<file path="config.mk">
export PLATFORM = asap7
export DESIGN_NAME = bird_motion
export DESIGN_NICKNAME = d
export VERILOG_FILES = /design/src/rtl/bird_motion_pkg.sv /design/src/rtl/bird_motion_edge_rise.sv /design/src/rtl/bird_motion.sv
export SDC_FILE = /design/constraint.sdc
export NUM_CORES = 1
export LEC_CHECK = 0
export ABC_AREA = 1
export BUFFER_PORTS_ARGS = -buffer_cell BUFx2_ASAP7_75t_R
export CAP_MARGIN = 20
export CORE_MARGIN = 2
export CORE_UTILIZATION = 35
export CORNER = BC
export DETAILED_ROUTE_END_ITERATION = 6
export PLACE_DENSITY_LB_ADDON = 0.15
export SLEW_MARGIN = 20
export SYNTH_ARGS = -nofsm -noshare
export SYNTH_HDL_FRONTEND = slang
export SYNTH_SLANG_ARGS = --single-unit
</file>
<file path="constraint.sdc">
# times in ps, capacitances in fF
create_clock -name clk -period 350 [get_ports clk]
set_input_delay 52.5 -clock clk [delete_from_list [all_inputs] [get_ports clk]]
set_output_delay 52.5 -clock clk [all_outputs]
set_load 1 [all_outputs]
</file>
<file path="src/rtl/bird_motion_pkg.sv">
// Shared game constants and encodings for the bird motion logic.
package bird_motion_pkg;

    // Screen and sprite geometry (px)
    localparam int BIRD_X   = 200;
    localparam int START_Y  = 220;
    localparam int BIRD_H   = 24;
    localparam int GROUND_Y = 400;

    // Physics (px/tick)
    localparam int GRAVITY  = 1;
    localparam int FLAP_V   = 8;
    localparam int MAX_FALL = 10;

    // Sized forms used by the datapath
    localparam logic [9:0]         BIRD_X_C   = 10'(BIRD_X);
    localparam logic [8:0]         START_Y_C  = 9'(START_Y);
    localparam logic [8:0]         GROUND_LIM = 9'(GROUND_Y - BIRD_H);
    localparam logic signed [5:0]  FLAP_VEL   = -6'(FLAP_V);
    localparam logic signed [5:0]  GRAV_VEL   = 6'(GRAVITY);
    localparam logic signed [5:0]  MAX_VEL    = 6'(MAX_FALL);

    typedef enum logic [1:0] {
        MOT_IDLE  = 2'd0,
        MOT_FLY   = 2'd1,
        MOT_DYING = 2'd2,
        MOT_DEAD  = 2'd3
    } motion_t;

    // Gravity step with saturation at the terminal fall speed
    function automatic logic signed [5:0] fall_step(input logic signed [5:0] v);
        if (v >= MAX_VEL - GRAV_VEL)
            return MAX_VEL;
        else
            return v + GRAV_VEL;
    endfunction

endpackage

</file>
<file path="src/rtl/bird_motion_edge_rise.sv">
// Registered rising-edge detector: one-cycle pulse the cycle after in goes high.
module bird_motion_edge_rise (
    input  logic clk,
    input  logic rst,
    input  logic in,
    output logic pulse
);

    logic prev_reg;
    logic pulse_reg;

    // Remember last level and register the rising-edge compare
    always_ff @(posedge clk or posedge rst) begin
        if (rst) begin
            prev_reg  <= 1'b0;
            pulse_reg <= 1'b0;
        end else begin
            prev_reg  <= in;
            pulse_reg <= in & ~prev_reg;
        end
    end

    assign pulse = pulse_reg;

endmodule

</file>
<file path="src/rtl/bird_motion.sv">
// Bird vertical physics: gravity/flap integration per frame tick,
// ceiling clamp, ground detection and collision-driven death sequence.
module bird_motion
    import bird_motion_pkg::*;
(
    input  logic        clk,
    input  logic        rst,
    input  logic        tick,
    input  logic        playing,
    input  logic        flap,
    input  logic        collide,
    output logic [9:0]  x,
    output logic [8:0]  y,
    output logic [5:0]  vel,
    output logic [1:0]  motion_st,
    output logic        flapped,
    output logic        game_over
);

    motion_t            state_reg;
    logic [8:0]         y_reg;
    logic signed [5:0]  vel_reg;
    logic               flap_pend_reg;
    logic               coll_pend_reg;
    logic               flapped_reg;
    logic               game_over_reg;

    logic               flap_pulse;
    logic signed [10:0] sum;
    logic               hit_ground;
    logic               hit_ceiling;

    bird_motion_edge_rise u_flap_edge (
        .clk   (clk),
        .rst   (rst),
        .in    (flap),
        .pulse (flap_pulse)
    );

    // Candidate position for this tick; 11 bits so neither clamp can wrap
    always_comb begin
        sum         = $signed({2'b00, y_reg}) + $signed({{5{vel_reg[5]}}, vel_reg});
        hit_ground  = (sum >= $signed({2'b00, GROUND_LIM}));
        hit_ceiling = (sum < 11'sd0);
    end

    // Motion FSM and y/vel datapath
    always_ff @(posedge clk or posedge rst) begin
        if (rst) begin
            state_reg     <= MOT_IDLE;
            y_reg         <= START_Y_C;
            vel_reg       <= '0;
            flap_pend_reg <= 1'b0;
            coll_pend_reg <= 1'b0;
            flapped_reg   <= 1'b0;
            game_over_reg <= 1'b0;
        end else begin
            flapped_reg   <= 1'b0;
            game_over_reg <= 1'b0;
            if (!playing) begin
                // Leaving play always wins over any tick action
                state_reg     <= MOT_IDLE;
                y_reg         <= START_Y_C;
                vel_reg       <= '0;
                flap_pend_reg <= 1'b0;
                coll_pend_reg <= 1'b0;
            end else begin
                case (state_reg)
                    MOT_IDLE: begin
                        state_reg     <= MOT_FLY;
                        y_reg         <= START_Y_C;
                        vel_reg       <= FLAP_VEL;
                        flapped_reg   <= 1'b1;
                        flap_pend_reg <= 1'b0;
                        coll_pend_reg <= 1'b0;
                    end
                    MOT_FLY: begin
                        if (collide)
                            coll_pend_reg <= 1'b1;
                        if (tick) begin
                            flap_pend_reg <= 1'b0;
                            if (coll_pend_reg) begin
                                // Collision wins: pending flap is dropped
                                state_reg     <= MOT_DYING;
                                coll_pend_reg <= 1'b0;
                            end else if (hit_ground) begin
                                state_reg     <= MOT_DEAD;
                                y_reg         <= GROUND_LIM;
                                vel_reg       <= '0;
                                game_over_reg <= 1'b1;
                            end else if (hit_ceiling) begin
                                y_reg   <= '0;
                                vel_reg <= '0;
                            end else begin
                                y_reg <= sum[8:0];
                                if (flap_pend_reg) begin
                                    vel_reg     <= FLAP_VEL;
                                    flapped_reg <= 1'b1;
                                end else begin
                                    vel_reg <= fall_step(vel_reg);
                                end
                            end
                        end
                        // A new edge arriving on a tick cycle survives for the next tick
                        if (flap_pulse)
                            flap_pend_reg <= 1'b1;
                    end
                    MOT_DYING: begin
                        flap_pend_reg <= 1'b0;
                        coll_pend_reg <= 1'b0;
                        if (tick) begin
                            if (hit_ground) begin
                                state_reg     <= MOT_DEAD;
                                y_reg         <= GROUND_LIM;
                                vel_reg       <= '0;
                                game_over_reg <= 1'b1;
                            end else if (hit_ceiling) begin
                                y_reg   <= '0;
                                vel_reg <= '0;
                            end else begin
                                y_reg   <= sum[8:0];
                                vel_reg <= fall_step(vel_reg);
                            end
                        end
                    end
                    default: begin
                        // DEAD: frozen until playing drops
                        flap_pend_reg <= 1'b0;
                        coll_pend_reg <= 1'b0;
                    end
                endcase
            end
        end
    end

    assign x         = BIRD_X_C;
    assign y         = y_reg;
    assign vel       = vel_reg;
    assign motion_st = state_reg;
    assign flapped   = flapped_reg;
    assign game_over = game_over_reg;

endmodule

</file>
<file path="asap7_excerpts/config.mk">
# From asap7/config.mk (excerpt)
# A value set with ?= is a default, which the design's own settings replace.
export DONT_USE_CELLS          = *x1p*_ASAP7* *xp*_ASAP7*
export DONT_USE_CELLS          += SDF* ICG*
export IO_PLACER_H             ?= M4
export IO_PLACER_V             ?= M5
export MIN_ROUTING_LAYER       ?= M2
export MIN_CLK_ROUTING_LAYER   ?= M4
export MAX_ROUTING_LAYER       ?= M7
</file>
<file path="asap7_excerpts/tech.lef">
# From asap7/lef/asap7_tech_1x_201209.lef (excerpt)
LAYER M1
  TYPE ROUTING ;
  DIRECTION VERTICAL ;
  PITCH 0.036 ;
  WIDTH 0.018 ;
END M1
LAYER M2
  TYPE ROUTING ;
  DIRECTION HORIZONTAL ;
  WIDTH 0.018 ;
  PITCH 0.045 0.036 ;
END M2
LAYER M3
  TYPE ROUTING ;
  DIRECTION VERTICAL ;
  PITCH 0.036 ;
  WIDTH 0.018 ;
END M3
LAYER M4
  TYPE ROUTING ;
  DIRECTION HORIZONTAL ;
  PITCH 0.048 ;
  WIDTH 0.024 ;
END M4
LAYER M5
  TYPE ROUTING ;
  DIRECTION VERTICAL ;
  PITCH 0.048 ;
  WIDTH 0.024 ;
END M5
LAYER M6
  TYPE ROUTING ;
  DIRECTION HORIZONTAL ;
  PITCH 0.064 ;
  WIDTH 0.032 ;
END M6
LAYER M7
  TYPE ROUTING ;
  DIRECTION VERTICAL ;
  PITCH 0.064 ;
  WIDTH 0.032 ;
  TYPE ROUTING ;
  DIRECTION VERTICAL ;
END M7
# From asap7/lef/asap7sc7p5t_28_R_1x_220121a.lef (excerpt)
SITE asap7sc7p5t
  CLASS CORE ;
  SIZE 0.054 BY 0.270 ;
END asap7sc7p5t
</file>
<file path="asap7_excerpts/setRC.tcl">
# From asap7/setRC.tcl (excerpt)
# Resistance in kohm and capacitance in fF, per um of wire. Final timing uses extracted values instead.
set_layer_rc -layer M2 -resistance 4.62311E-02 -capacitance 1.84542E-01
set_layer_rc -layer M3 -resistance 3.63251E-02 -capacitance 1.53955E-01
set_layer_rc -layer M4 -resistance 2.03083E-02 -capacitance 1.89434E-01
set_layer_rc -layer M5 -resistance 1.93005E-02 -capacitance 1.71593E-01
set_layer_rc -layer M6 -resistance 1.18619E-02 -capacitance 1.76146E-01
set_layer_rc -layer M7 -resistance 1.25311E-02 -capacitance 1.47030E-01
set_wire_rc -signal -resistance 3.23151E-02 -capacitance 1.73323E-01
set_wire_rc -clock -resistance 5.13971E-02 -capacitance 1.44549E-01
</file>
<file path="asap7_excerpts/cells.lib">
/* An excerpt, not the whole library; the values are those that the flow read. It holds, for a
   selection of cell families, the type with the most instances after synthesis of the first run.
   Some cells of the worst setup path after synthesis of the first run are included. Delay tables
   are given for some arcs of that path, cut to the rows and columns near its slews and loads. Where
   several tables fit an arc's edges, the slowest sets its delay; tables that set no delay on this
   path are left out. All files have the units and conditions of the first. Other cells, attributes
   and tables are omitted. */
/* asap7/lib/NLDM/asap7sc7p5t_AO_RVT_FF_nldm_211120.lib.gz */
library (asap7sc7p5t_AO_RVT_FF_nldm_211120) {
  delay_model : table_lookup;
  capacitive_load_unit (1,ff);
  leakage_power_unit : "1pW";
  time_unit : "1ps";
  voltage_unit : "1V";
  input_threshold_pct_fall : 50;
  input_threshold_pct_rise : 50;
  nom_temperature : 0;
  nom_voltage : 0.77;
  output_threshold_pct_fall : 50;
  output_threshold_pct_rise : 50;
  slew_lower_threshold_pct_fall : 10;
  slew_lower_threshold_pct_rise : 10;
  slew_upper_threshold_pct_fall : 90;
  slew_upper_threshold_pct_rise : 90;
  operating_conditions (PVT_0P77V_0C) {
    process : 1;
    temperature : 0;
    voltage : 0.77;
  }
  lu_table_template (delay_template_7x7_x1) {
    variable_1 : input_net_transition;
    variable_2 : total_output_net_capacitance;
  }
  cell (AOI21x1_ASAP7_75t_R) {
    area : 0.11664;
    pin (Y) {
      direction : output;
      function : "(!A1 * !B) + (!A2 * !B)";
      max_capacitance : 23.04;
      timing () {
        related_pin : "A2";
        timing_sense : negative_unate;
        timing_type : combinational;
        cell_fall (delay_template_7x7_x1) {
          index_1 ("5, 10, 20, 40");
          index_2 ("0.72, 1.44, 2.88, 5.76");
          values ( \
            "6.04325, 7.53782, 10.4532, 16.2292", \
            "6.92913, 8.51255, 11.4528, 17.2284", \
            "8.257, 10.0469, 13.3079, 19.2672", \
            "10.0276, 12.2812, 16.0728, 22.8223" \
          );
        }
      }
    }
    pin (A1) {
      direction : input;
      capacitance : 1.23979;
    }
    pin (A2) {
      direction : input;
      capacitance : 1.08977;
    }
    pin (B) {
      direction : input;
      capacitance : 1.24162;
    }
  }
}
/* asap7/lib/NLDM/asap7sc7p5t_INVBUF_RVT_FF_nldm_220122.lib.gz */
library (asap7sc7p5t_INVBUF_RVT_FF_nldm_211120) {
  lu_table_template (delay_template_7x7_x1) {
    variable_1 : input_net_transition;
    variable_2 : total_output_net_capacitance;
  }
  cell (BUFx12f_ASAP7_75t_R) {
    area : 0.26244;
    pin (Y) {
      direction : output;
      function : "A";
      max_capacitance : 368.64;
      timing () {
        related_pin : "A";
        timing_sense : positive_unate;
        timing_type : combinational;
        cell_fall (delay_template_7x7_x1) {
          index_1 ("10, 20");
          index_2 ("5.76, 11.52");
          values ( \
            "13.8548, 15.603", \
            "16.8647, 18.6264" \
          );
        }
      }
    }
    pin (A) {
      direction : input;
      capacitance : 2.60175;
    }
  }
  cell (INVx1_ASAP7_75t_R) {
    area : 0.04374;
    leakage_power () {
      value : 32.6162;
    }
    pin (Y) {
      direction : output;
      function : "!A";
      max_capacitance : 46.08;
    }
    pin (A) {
      direction : input;
      capacitance : 0.683716;
    }
  }
}
/* asap7/lib/NLDM/asap7sc7p5t_SIMPLE_RVT_FF_nldm_211120.lib.gz */
library (asap7sc7p5t_SIMPLE_RVT_FF_nldm_250407) {
  lu_table_template (delay_template_7x7) {
    variable_1 : input_net_transition;
    variable_2 : total_output_net_capacitance;
  }
  cell (FAx1_ASAP7_75t_R) {
    area : 0.20412;
    pin (CON) {
      direction : output;
      function : "(!A * !B) + (!A * !CI) + (!B * !CI)";
      max_capacitance : 46.08;
      timing () {
        related_pin : "CI";
        timing_sense : negative_unate;
        timing_type : combinational;
        when : "(!A * B)";
        cell_rise (delay_template_7x7) {
          index_1 ("10, 20, 40");
          index_2 ("1.44, 2.88");
          values ( \
            "18.8075, 26.4331", \
            "21.8717, 29.5052", \
            "27.7676, 35.8551" \
          );
        }
      }
    }
    pin (SN) {
      direction : output;
      function : "(A * B * !CI) + (A * !B * CI) + (!A * B * CI) + (!A * !B * !CI)";
      max_capacitance : 46.08;
    }
    pin (A) {
      direction : input;
      capacitance : 2.04328;
    }
    pin (B) {
      direction : input;
      capacitance : 2.24198;
    }
    pin (CI) {
      direction : input;
      capacitance : 1.65129;
    }
  }
  cell (NAND2x1_ASAP7_75t_R) {
    area : 0.08748;
    cell_leakage_power : 73.0228;
    leakage_power () {
      value : 73.0228;
    }
    pin (Y) {
      direction : output;
      function : "(!A) + (!B)";
      max_capacitance : 46.08;
    }
    pin (A) {
      direction : input;
      capacitance : 1.07898;
    }
    pin (B) {
      direction : input;
      capacitance : 1.08055;
    }
  }
  cell (NOR2x1_ASAP7_75t_R) {
    area : 0.08748;
    cell_leakage_power : 45.8729;
    leakage_power () {
      value : 45.8729;
    }
    pin (Y) {
      direction : output;
      function : "(!A * !B)";
      max_capacitance : 46.08;
      timing () {
        related_pin : "B";
        timing_sense : negative_unate;
        timing_type : combinational;
        cell_fall (delay_template_7x7) {
          index_1 ("40, 80, 160");
          index_2 ("2.88, 5.76");
          values ( \
            "20.0074, 28.5541", \
            "25.8586, 37.1815", \
            "33.5791, 48.4299" \
          );
        }
      }
    }
    pin (A) {
      direction : input;
      capacitance : 1.08944;
    }
    pin (B) {
      direction : input;
      capacitance : 1.10419;
    }
  }
}
/* asap7/lib/NLDM/asap7sc7p5t_SEQ_RVT_FF_nldm_220123.lib */
library (asap7sc7p5t_SEQ_RVT_FF_nldm_220123) {
  lu_table_template (delay_template_7x7) {
    variable_1 : input_net_transition;
    variable_2 : total_output_net_capacitance;
  }
  cell (DFFASRHQNx1_ASAP7_75t_R) {
    area : 0.37908;
    pin (QN) {
      direction : output;
      function : "IQN";
      max_capacitance : 46.08;
      timing () {
        related_pin : "CLK";
        timing_sense : non_unate;
        timing_type : rising_edge;
        cell_rise (delay_template_7x7) {
          index_1 ("5, 10");
          index_2 ("1.44, 2.88, 5.76");
          values ( \
            "40.4758, 46.3054, 55.9834", \
            "42.001, 47.8334, 57.5094" \
          );
        }
      }
    }
    pin (CLK) {
      direction : input;
      capacitance : 0.503152;
    }
    pin (D) {
      direction : input;
      capacitance : 0.623429;
    }
    pin (RESETN) {
      direction : input;
      capacitance : 0.802909;
    }
    pin (SETN) {
      direction : input;
      capacitance : 1.16446;
    }
    ff (IQN,IQNN) {
      clear : "!SETN";
      clocked_on : "CLK";
      next_state : "!D";
      preset : "!RESETN";
    }
  }
}
</file>
# Word-level counts from Yosys, hierarchy flattened
# Index checks and enable logic that the tools add are counted.
[word_totals]
reg_bits = 23
latch_bits = 0
ramBits = 0
mem_bits_ro = 0
in_bits = 6
out_inout_bits = 29
wordCells = 72
memories = 0
[op_classes]
add_sub_neg = 2
n_mul = 0
n_div = 0
magnitude_cmp = 3
n_eq_ne = 7
shifts = 0
mux = 46
n_bitwise = 2
reduce_logical = 3
[op_table]
columns = ["operator", "count"]
rows = [
  ["$mux W6", 10],
  ["$mux W9", 6],
  ["$pmux W9 S3", 1],
  ["$mux W1", 20],
  ["$pmux W6 S3", 1],
  ["$add A10 B6 Y11", 1],
  ["$ge A11 B10 Y1 const B", 1],
  ["$lt A11 B1 Y1 const B", 1],
  ["$mux W2", 5],
  ["$ne A3 B3 Y1 const B", 3],
  ["$add A6 B2 Y6 const B", 1],
  ["$ge A6 B5 Y1 const B", 1],
  ["$pmux W2 S3", 1],
  ["$ne A4 B1 Y1 const B", 1],
  ["$ne A4 B3 Y1 const B", 1],
  ["$pmux W1 S2", 2],
  ["$reduce_and A4 Y1", 1],
  ["$reduce_and A3 Y1", 1],
  ["$eq A2 B1 Y1 const B", 1],
  ["$eq A2 B2 Y1 const B", 1],
  ["$logic_not A2 Y1", 1],
  ["$and A1 B1 Y1", 1],
  ["$not A1 Y1", 1],
]

# Depth between registers and ports, before layout
# Gate-level depths: netlist of the first run.
[logic_depth]
word_depth = 9
ltp_mapped = 16
depth_no_buf = 14

# Modules after synthesis
# Synthesis of the first run repeated with hierarchy kept, for this count alone.
[hier_totals]
hier_cells = 248
area_unflattened_um2 = 30.006
[modules_own_cells]
columns = ["mod", "instances", "cells_each", "area_per_inst_um2", "seq_area_each_um2"]
rows = [
  ["bird_motion", 1, 242, 28.970, 7.961],
  ["bird_motion_edge_rise", 1, 6, 1.035, 0.758],
]

# Worst setup path before layout of the first run
# Ideal clock, no wire load.
[synth_path]
path_kind = "flip-flop to flip-flop"
from = "register vel_reg[0], in the netlist vel[0]"
to = "register vel_reg[3], in the netlist vel[3]"
setup_ps = 15.1
t_arrival_ps = 260.4
t_required_ps = 334.9
setup_slack_ps = 74.5
path_stages_with_launch = 15
n_path_buf = 1
synth_period_minus_slack_ps = 275.5
path_cell_list = "DFFASRHQNx1 NOR2x1 FAx1 INVx1 NAND2x1 AOI21x1 AOI21x1 XOR2x2 NOR2x1 NAND2x2 NAND2x2 BUFx12f OAI21x1 AOI21x1 OAI21x1"
[synth_via]
elab_chain_len = 9
word_cells_on_any_way = 16
classes_between = "2 x add/sub; 3 x order compare; 11 x mux"
[synth_lines]
columns = ["element", "line_no", "text"]
rows = [
  ["from (decl)", "bird_motion.sv:22", "logic signed [5:0] vel_reg;"],
  ["from (signal assigned)", "bird_motion.sv:100", "vel_reg <= fall_step(vel_reg);"],
  ["from (signal assigned)", "bird_motion.sv:122", "vel_reg <= fall_step(vel_reg);"],
  ["parallel branches: the longest is 7 deep, another holds $add A10 B6 Y11", "--", ""],
  ["$pmux W6 S3 (*)", "bird_motion.sv:68", "case (state_reg)"],
  ["$mux W6 (*)", "bird_motion.sv:60", "if (!playing) begin"],
]
# Mark *: on every way between the ends. The select of a mux whose other input is x is not followed.
# A chain may end at the register's enable or synchronous reset.

# Final worst setup path of the first run
[layout_path]
from = "register vel_reg[0], in the netlist vel[0]"
to = "register y_reg[4], in the netlist y[4]"
[layout_via]
elab_chain_len = 8
word_cells_on_any_way = 10
classes_between = "1 x add/sub; 2 x order compare; 7 x mux"
[layout_lines]
columns = ["element", "line_no", "text"]
rows = [
  ["$add A10 B6 Y11 (*)", "bird_motion.sv:42", "sum = $signed({2'b00, y_reg}) + $signed({{5{vel_reg[5]}}, vel_reg});"],
  ["$lt A11 B1 Y1", "bird_motion.sv:44", "hit_ceiling = (sum < 11'sd0);"],
  ["$mux W9", "bird_motion.sv:91, bird_motion.sv:117", ""],
  ["$mux W9 (*)", "bird_motion.sv:86", "end else if (hit_ground) begin"],
  ["$mux W9", "bird_motion.sv:82", "if (coll_pend_reg) begin"],
  ["$mux W9", "bird_motion.sv:80", "if (tick) begin"],
  ["$pmux W9 S3 (*)", "bird_motion.sv:68", ""],
  ["$mux W9 (*)", "bird_motion.sv:60", ""],
  ["to (signal assigned)", "bird_motion.sv:95", "y_reg <= sum[8:0];"],
  ["to (signal assigned)", "bird_motion.sv:121", "y_reg <= sum[8:0];"],
  ["to (decl)", "bird_motion.sv:21", "logic [8:0] y_reg;"],
]
# Mark *: on every way between the ends. The rest lies on a longest branch, timed or not. The select of a mux whose other input is x is not followed.

# The excerpt's cells in the synthesized netlist of the first run
[synth_cell_usage]
columns = ["cell_type", "count", "total_area_um2"]
rows = [
  ["INVx1", 42, 1.837],
  ["NOR2x1", 28, 2.449],
  ["NAND2x1", 27, 2.362],
  ["DFFASRHQNx1", 23, 8.719],
  ["AOI21x1", 20, 2.333],
  ["BUFx12f", 2, 0.525],
  ["FAx1", 1, 0.204],
  ["types not in the excerpt (32)", 118, 13.297],
  ["all cells", 261, 31.726],
]

# Worst setup path after synthesis of the first run, arc by arc
# Ideal clock, no wire load.
[synth_path_start]
path_kind = "flip-flop to flip-flop"
launch_clock_arrival_ps = 0.0
[synth_path_arcs]
columns = ["cell_type", "arc", "edge_in_out", "input_transition_ps", "fanout", "output_load_fF", "cell_delay_ps"]
rows = [
  ["DFFASRHQNx1", "CLK -> QN", "rise -> rise", 0.0, 6, 5.16, 52.4],
  ["NOR2x1", "B -> Y", "rise -> fall", 40.4, 3, 3.35, 21.5],
  ["FAx1", "CI -> CON", "fall -> rise", 25.7, 2, 1.92, 26.2],
  ["INVx1", "A -> Y", "rise -> fall", 39.8, 2, 2.12, 15.7],
  ["NAND2x1", "A -> Y", "fall -> rise", 19.3, 1, 1.09, 13.3],
  ["AOI21x1", "A2 -> Y", "rise -> fall", 14.5, 2, 2.17, 10.8],
  ["AOI21x1", "A2 -> Y", "fall -> rise", 17.4, 1, 0.92, 10.7],
  ["XOR2x2", "A -> Y", "rise -> rise", 13.0, 2, 1.70, 26.2],
  ["NOR2x1", "A -> Y", "rise -> fall", 9.8, 1, 2.22, 12.1],
  ["NAND2x2", "B -> Y", "fall -> rise", 15.7, 1, 2.22, 10.6],
  ["NAND2x2", "B -> Y", "rise -> fall", 12.6, 2, 3.92, 9.9],
  ["BUFx12f", "A -> Y", "fall -> fall", 13.2, 10, 10.99, 16.4],
  ["OAI21x1", "A2 -> Y", "fall -> rise", 9.2, 3, 3.27, 15.2],
  ["AOI21x1", "A2 -> Y", "rise -> fall", 24.6, 1, 1.08, 9.6],
  ["OAI21x1", "A2 -> Y", "fall -> rise", 17.4, 1, 0.62, 9.9],
]
[synth_capture]
t_arrival_ps = 260.4
t_required_ps = 334.9
setup_slack_ps = 74.5

==> impl_metrics.yaml, run 1 <==
status:
  run_status: "complete, no violations"
die:
  die_x_um: 13.5
  initial_core_util_pct: 36.6
  fp.dieArea_sq_um: 183
  row_count: 34
  coreArea_sq_um: 86.8
  io_pins: 35
  die_height_um: 13.5
worst_setup_path:
  crit_chain: "NOR2x1, FAx1, INVx1, NAND2x1, AOI21x1, AOI21x1, XOR2x2, NOR2x1, NAND2x2, NAND2x2, INVx2, OA21x2, AOI21x1"
  crit_buf_inv: 2
  cp-end-kind: "register"
  cp_slowest_cell: "DFFASRHQNx1"
  critPathMostFrequentCell: "AOI21x1"
  cp_max_fo: 11
  startpoint_type: "register"
  crit_family: "simple AND/OR/NAND/NOR gates"
  slowest_delay_ps: 62
  crit_arrival_ps: 328
  worstSetupPathType: "reg -> reg"
  cp.required_ps: 374
yosys:
  ys_ff_latch: 23
  synth_cell_types: 39
  synthesis.area_sq_um: 31.7
  synth_top_area_share_pct: 27.5
  avgSynthCellArea_sq_um: 0.122
  yosysWarnings: 1
  synth-main-ff-cell: "DFFASRHQNx1"
  syn-instance-count: 261
  synth_area_leaders: "DFFASRHQNx1 27%, XOR2x2 8.1%, NOR2x1 7.7%, NAND2x1 7.4%, AOI21x1 7.4%"
  synth.largest_area_cell: "DFFASRHQNx1"
  synthArstFlopShare_pct: 100
  yosysSeqAreaShare_pct: 27.5
grt:
  grt_pass1_vias: 2031
  gr-usage-all-layers_pct: 4.45
  grt_first_pass_wirelength_mm: 1.05
  grt_overflow: 0
  grt_max_degree: 14
clocking:
  clock_latency_ps: 38
  cts-hold-fix-buffers: 0
  cts_setup_buffers: 0
  cts_resized: 0
  cts_tree: "done"
  numCtsBuffers: 3
  cts.clk_slew.worst_paths_ps: 32
  cts-root-buf: "BUFx2"
  clock-sinks: 23
  htreeDepth: 1
  ctsLongestPathBuffers: 2
layout:
  largest_register_ffs: 9
  ff_latch_area_sq_um: 8.72
  fill_cells: 485
  multi_input_area_sq_um: 18.8
  drive_above_1_share_pct: 27.5
  num-nets-final: 313
  mostFrequentLayoutCells: "42 x INVx1, 28 x NOR2x1, 27 x NAND2x1, 27 x BUFx2, 26 x TIEHIx1"
  area_delta_synth_final_pct: 12.2
  insertedDiodeCount: 0
  layout_commonest_cell: "INVx1"
power:
  comb_power_share_pct: 76.3
  pwr_density_cell_mw_per_mm2: 28200
  intPower_uw: 470
  p_sw_uw: 534
  power.leakage_uw: 0.0194
  switching_share_pct: 53.2
  p_clk_share_pct: 6.4
  ir_worst_vdd_mv: 6.63
  power.share.sequential_pct: 17.3
drt:
  drt-vias-per-instance: 5.72
  drtIter0Drc: 31
  wl_per_cell_um: 1.76
  vias: 2135
  wirelength_um: 655
  ant_nets: 0
  drc: 0
  firstDrtPassIters: 4
timing:
  setup_violations: 0
  fin_crit_ps: 304
  period_share_pct: 86.7
  relSlewSlack_pct: 72.9
  maxSlewViolCount: 0
  timing.fmax_mhz: 3290
  tightest_slew_ps: 86.8
  hold_violations: 0
  rsz0062_at_grt: "no"
  setup_ws_ps: 46.4
  fin_tns_setup_ps: 0
  skew_ps: 4.01
placed_design:
  io_buffers: 24
  place.gp.congestion: 0.540
  dp_slack_ps: 51.4
  hpwlAfterDp_um: 562
min_path:
  hp-class: "in -> reg"
job:
  drv_cap: 0
==> cell type report <==
cell class,count,share of cell area [%]
repair buffers,28,5.90
multi-input cells,170,52.7
inverters,47,6.02
tie cells,33,4.05
flip-flops and latches,23,24.5
clock buffers,4,1.27
well taps,68,5.57
==> final timing paths <==
path | start | endpoint | slack (ps) | cells after the start
min reg2reg | u_flap_edge.prev_reg | u_flap_edge.pulse | 41 | 1
max | vel[0] | y[4] | 46 | 13
min | flap | u_flap_edge.prev_reg | 10 | 1
max reg2reg | vel[0] | y[4] | 46 | 13
min in group asynchronous | rst | y[0] | 27 | 2
max in group asynchronous | rst | y[7] | 252 | 3
==> power by group through the flow <==
stage	registers, uW	clock network, uW	logic (uW)
global route	177	68.7	802
detailed placement	177	0	770
floorplan	154	0	764
global placement	176	0	773
finish	174	64.3	766
CTS	174	65.8	773
==> worst register-to-register path, stage delays in order, from the launching register on <==
cell and delay [ps]:
DFFASRHQNx1 62, NOR2x1 24, FAx1 29, INVx1 17, NAND2x1 14, AOI21x1 12, AOI21x1 12, XOR2x2 22
NOR2x1 12, NAND2x2 9, NAND2x2 24, INVx2 18, OA21x2 24, AOI21x1 10
==> through the flow <==
step / total power [uW] / util [%] / area, sq um / hold WS [ps] / std cells
2_1_floorplan: 918 / - / 33.1 / 39.9 / 292
3_3_place_gp: 949 / 40.5 / 35.2 / 40.4 / 369
3_5_place_dp: 947 / 40.5 / 35.2 / 40.8 / 369
4_1_cts: 1010 / 41.0 / 35.6 / 9.58 / 373
5_1_grt: 1050 / 41.0 / 35.6 / 7.74 / 373
6_report: 1000 / 41.0 / 35.6 / 10.2 / 373
==> per-layer routing <==
layer | global-route usage, % | vias up | routed length, um
M7 | 0 | - | 0
M6 | 0 | 0 | 0
M5 | 1.01 | 0 | 22
M4 | 1.42 | 25 | 42
M3 | 9.05 | 81 | 325
M2 | 10.0 | 1173 | 265
M1 | - | 856 | -
==> cell families after synthesis <==
family,Yosys count,synth area share (%)
compound gates,61,22.2
xor+xnor,19,9.70
fa+ha+maj,1,0.643
buf+inv,66,13.1
flops,23,27.5
other cells,2,0.276
simple gates,89,26.7
==> synth_stat cells, types with 8 or more instances <==
cell         count
OAI21x1         12
XOR2x2          16
AND2x2          12
DFFASRHQNx1     23
OA21x2           8
NAND2x1         27
INVx1           42
AO21x1           8
BUFx2           10
AOI21x1         20
NOR2x1          28
AND3x1           8
Note: power is estimated with default switching activity, not from simulation.
==> run 2: changes to the inputs <==
--- a/config.mk
+++ b/config.mk
@@ -6,12 +6,13 @@
 export NUM_CORES = 1
 export LEC_CHECK = 0
 export ABC_AREA = 1
-export BUFFER_PORTS_ARGS = -buffer_cell BUFx2_ASAP7_75t_R
-export CAP_MARGIN = 20
+export CELL_PAD_IN_SITES_DETAIL_PLACEMENT = 0
+export CELL_PAD_IN_SITES_GLOBAL_PLACEMENT = 1
 export CORE_MARGIN = 2
 export CORE_UTILIZATION = 35
 export CORNER = BC
 export DETAILED_ROUTE_END_ITERATION = 6
+export DONT_BUFFER_PORTS = 1
 export PLACE_DENSITY_LB_ADDON = 0.15
 export SLEW_MARGIN = 20
 export SYNTH_ARGS = -nofsm -noshare
==> impl_metrics.yaml, run 2 (synthesis results as in run 1) <==
clocking:
  numCtsBuffers: 3
  cts-root-buf: "BUFx2"
  cts_resized: 0
  cts_tree: "done"
  clock_latency_ps: 37
  cts.clk_slew.worst_paths_ps: 32
  htreeDepth: 1
  ctsLongestPathBuffers: 2
  clock-sinks: 23
placed_design:
  hpwlAfterDp_um: 568
  dp_cells: 346
  io_buffers: 0
  dp_slack_ps: 45.4
  place.gp.congestion: 0.543
worst_setup_path:
  cp-end-kind: "register"
  ff2ff_path_depth: 12
  cp.required_ps: 375
  critPathLaunch: "vel[5]"
  r2r-end: "y[4]"
  cp_max_fo: 11
  worstSetupPathType: "reg -> reg"
  startpoint_type: "register"
  timing.rr.start: "vel[5]"
  r2r_setup_slack_ps: 43
  crit_arrival_ps: 332
min_path:
  holdCritStartpoint: "flap"
  hold_depth: 1
  holdPathEnd: "u_flap_edge.prev_reg"
  hp-class: "in -> reg"
drt:
  drtIter0Drc: 40
  wl_per_cell_um: 1.92
  drt-vias-per-instance: 5.87
  drc: 0
  firstDrtPassIters: 2
  vias: 2060
  ant_nets: 0
  wirelength_um: 674
timing:
  hold_violations: 0
  maxSlewViolCount: 0
  setup_ws_ps: 42.7
  setup_violations: 0
  period_share_pct: 87.8
  rsz0062_at_grt: "no"
  fin_crit_ps: 307
  whs_ps: 10.7
  tightest_slew_ps: 101
  fin_tns_setup_ps: 0
  skew_ps: 4.43
  timing.fmax_mhz: 3250
  relSlewSlack_pct: 68.3
power:
  ir_worst_vdd_mv: 5.76
  power.leakage_uw: 0.0180
  pwr_density_cell_mw_per_mm2: 28700
die:
  coreArea_sq_um: 86.8
  fp.dieArea_sq_um: 183
  io_pins: 35
  row_count: 34
  die_x_um: 13.5
  initial_core_util_pct: 36.6
  die_height_um: 13.5
layout:
  area_delta_synth_final_pct: 7.22
  fill_cells: 488
  stdcell_count: 351
  largest_register_ffs: 9
  insertedDiodeCount: 0
  mostFrequentLayoutCells: "42 x INVx1, 28 x NOR2x1, 27 x NAND2x1, 26 x TIEHIx1, 23 x DFFASRHQNx1"
  num-nets-final: 291
  drive_above_1_share_pct: 21.9
  layout_commonest_cell: "INVx1"
grt:
  grt_pass1_vias: 1977
  grt_first_pass_wirelength_mm: 1.04
  grt_overflow: 0
  grt_max_degree: 14
  gr-usage-all-layers_pct: 4.52
job:
  drv_cap: 0
status:
  run_status: "complete, no violations"
==> run 2: changes by cell type in the layout (fill, tap and decap cells not counted) <==
cell,before,now
BUFx2,27,4
BUFx3,4,5
==> run 2: where the power goes <==
| part | internal, uW | switching (uW) |
|---|---|---|
| Clock | 31.1 | 31.9 |
| Combinational | 298 | 441 |
| Sequential | 121 | 53.6 |
| Total | 450 | 527 |
==> run 2: layer usage <==
| layer | vias to the layer above | share of wire [%] | global-route usage [%] | wire (um) |
|---|---|---|---|---|
| M6 | 0 | 0 | 0 | 0 |
| M1 | 813 | - | - | - |
| M7 | - | 0 | 0 | 0 |
| M5 | 0 | 3.4 | 1.07 | 23 |
| M2 | 1144 | 36 | 8.97 | 244 |
| M3 | 76 | 53 | 9.81 | 354 |
| M4 | 27 | 7.7 | 1.94 | 52 |
==> run 2: final cells by class <==
type	count	area, sq um	area share, %
Clock buffer	4	0.452	1.33
Inverter	47	2.14	6.30
Multi-Input combinational cell	170	18.8	55.2
Sequential cell	23	8.72	25.6
Tap cell	68	1.98	5.83
Tie cell	33	1.44	4.24
Timing Repair Buffer	6	0.510	1.50
==> run 2: repair_timing <==
| item | CTS | global route |
|---|---|---|
| setup buffers | 0 | 0 |
| hold buffers | 1 | 0 |
| endpoints found under the hold margin | 1 | 0 |
==> run 2: per-stage QoR <==
stage	power (uW)	util, %	cell area (sq um)
detailed placement	922	38.6	33.5
CTS	987	39.2	34.0
floorplan	918	-	33.1
finish	977	39.2	34.0
global route	1020	39.2	34.0
global placement	924	38.6	33.5
==> run 2: critical path: stages, from the launching register on <==
cell	delay [ps]
DFFASRHQNx1	78
BUFx3	30
XNOR2x1	18
NOR2x1	16
NAND2x1	14
OAI21x1	9
XOR2x2	26
NOR2x1	10
NOR2x1	11
NAND2x2	27
INVx2	17
OA21x2	25
AOI21x1	10
==> run 2: how the worst max path moves through the flow <==
stage             end  slack (ps)  depth (start not counted)
2_1_floorplan  vel[3]          74                         14
3_3_place_gp     y[3]          47                         13
3_5_place_dp     y[3]          45                         13
4_1_cts          y[3]          41                         13
5_1_grt          y[3]          28                         13
6_report         y[4]          43                         12
==> run 3: changes to the inputs <==
--- a/config.mk
+++ b/config.mk
@@ -11,6 +11,7 @@
 export CORE_MARGIN = 2
 export CORE_UTILIZATION = 35
 export CORNER = BC
+export CTS_BUF_LIST = BUFx4_ASAP7_75t_R BUFx8_ASAP7_75t_R BUFx16f_ASAP7_75t_R
 export DETAILED_ROUTE_END_ITERATION = 6
 export DONT_BUFFER_PORTS = 1
 export PLACE_DENSITY_LB_ADDON = 0.15
==> impl_metrics.yaml, run 3 (synthesis results as in run 1) <==
worst_setup_path:
  ff2ff_path_depth: 12
  worstSetupPathType: "reg -> reg"
  cp-endpoint: "y[4]"
  cp_num_cells: 12
  crit_chain: "BUFx3, XNOR2x1, NOR2x1, NAND2x1, OAI21x1, XOR2x2, NOR2x1, NOR2x1, NAND2x2, INVx2, OA21x2, AOI21x1"
  cp_slowest_cell: "DFFASRHQNx1"
  timing.rr.start: "vel[5]"
  cp_max_fo: 11
  crit_buf_inv: 2
  r2r-end: "y[4]"
  cp-end-kind: "register"
  r2r_setup_slack_ps: 44
  crit_arrival_ps: 334
  critPathMostFrequentCell: "NOR2x1"
  startpoint_type: "register"
  crit_family: "simple AND/OR/NAND/NOR gates"
  slowest_delay_ps: 76
  cp.required_ps: 378
  critPathLaunch: "vel[5]"
drt:
  drt-vias-per-instance: 5.87
  drtIter0Drc: 46
  wirelength_um: 674
  wl_m4_um: 53
  firstDrtPassIters: 2
  m2_length_um: 243
  wl_m3_um: 355
  vias: 2061
  ant_nets: 0
  drc: 0
  wl_per_cell_um: 1.92
die:
  row_count: 34
  initial_core_util_pct: 36.6
  coreArea_sq_um: 86.8
  io_pins: 35
  fp.dieArea_sq_um: 183
  die_x_um: 13.5
  die_height_um: 13.5
placed_design:
  io_buffers: 0
  place.gp.congestion: 0.543
  hpwlAfterDp_um: 568
clocking:
  cts.clk_slew.worst_paths_ps: 20
  htreeDepth: 1
  clock-sinks: 23
  ctsLongestPathBuffers: 2
  cts-root-buf: "BUFx4"
  cts_resized: 0
  numCtsBuffers: 3
  clock_latency_ps: 41
  cts_tree: "done"
timing:
  tightest_slew_ps: 101
  maxSlewViolCount: 0
  skew_ps: 2.89
  fin_crit_ps: 306
  fin_tns_setup_ps: 0
  period_share_pct: 87.3
  hold_violations: 0
  setup_violations: 0
  rsz0062_at_grt: "no"
  relSlewSlack_pct: 68.4
  timing.fmax_mhz: 3270
grt:
  grt_overflow: 0
  gr-usage-all-layers_pct: 4.52
  grt_pass1_vias: 1983
  grt_first_pass_wirelength_mm: 1.04
  grt_max_degree: 14
layout:
  insertedDiodeCount: 0
  final_core_util_pct: 39.1
  area_delta_synth_final_pct: 6.94
  largest_register_ffs: 9
  mostFrequentLayoutCells: "42 x INVx1, 28 x NOR2x1, 27 x NAND2x1, 26 x TIEHIx1, 23 x DFFASRHQNx1"
  drive_above_1_share_pct: 21.9
  num-nets-final: 291
  layout_commonest_cell: "INVx1"
power:
  power.leakage_uw: 0.0179
  ir_worst_vdd_mv: 5.68
  pwr_density_cell_mw_per_mm2: 28500
  p_total_uw: 967
status:
  run_status: "complete, no violations"
min_path:
  hp-class: "in -> reg"
job:
  drv_cap: 0
[run 3: cell types whose count changed in the layout (fill, tap and decap cells not counted), sizes merged]
cell and change:
BUF -1, INV +1
[run 3: what timing repair did]
item | CTS | global route
hold buffers | 1 | 0
hold endpoints to repair | 1 | 0
endpoints found under the setup margin | 0 | 0
setup buffers | 0 | 0
[run 3: worst min-delay path by stage]
stage / startpoint / end / slack (ps) / cells past startpoint
after floorplan: u_flap_edge.prev_reg / u_flap_edge.pulse / 40 / 1
after global placement: u_flap_edge.prev_reg / u_flap_edge.pulse / 42 / 1
after detailed placement: u_flap_edge.prev_reg / u_flap_edge.pulse / 42 / 1
after CTS: flap / u_flap_edge.prev_reg / 7 / 1
after global routing: flap / u_flap_edge.prev_reg / 6 / 1
final: flap / u_flap_edge.prev_reg / 8 / 1
[run 3: cell type report]
| cell class | count | area, sq um |
|---|---|---|
| clock buffers | 3 | 0.306 |
| clock inverters | 1 | 0.0583 |
| fillers | 491 | 52.8 |
| inverters | 47 | 2.14 |
| multi-input cells | 170 | 18.8 |
| flip-flops and latches | 23 | 8.72 |
| well taps | 68 | 1.98 |
| tie cells | 33 | 1.44 |
| repair buffers | 6 | 0.510 |
[run 3: power by group]
group	switching (uW)	leakage, uW	internal [uW]
sequential	53.7	0.00255	121
clock	31.9	0.000261	21.7
combinational	441	0.0151	298
total	526	0.0179	441
[run 3: layer usage]
layer	track usage [%]	part of all wire [%]	vias up
M7	0	0	-
M6	0	0	0
M5	1.07	3.3	0
M4	1.94	7.9	26
M3	9.85	53	78
M2	8.95	36	1144
M1	-	-	813
[run 3: through the flow]
step | std cells | setup WS (ps) | cell area (sq um) | hold WS, ps
3_3_place_gp | 346 | 46.8 | 33.5 | 41.6
2_1_floorplan | 292 | 74.5 | 33.1 | 39.9
5_1_grt | 351 | 30.2 | 33.9 | 6.11
4_1_cts | 351 | 42.7 | 33.9 | 7.39
6_report | 351 | 44.3 | 33.9 | 8.31
3_5_place_dp | 346 | 45.4 | 33.5 | 41.8
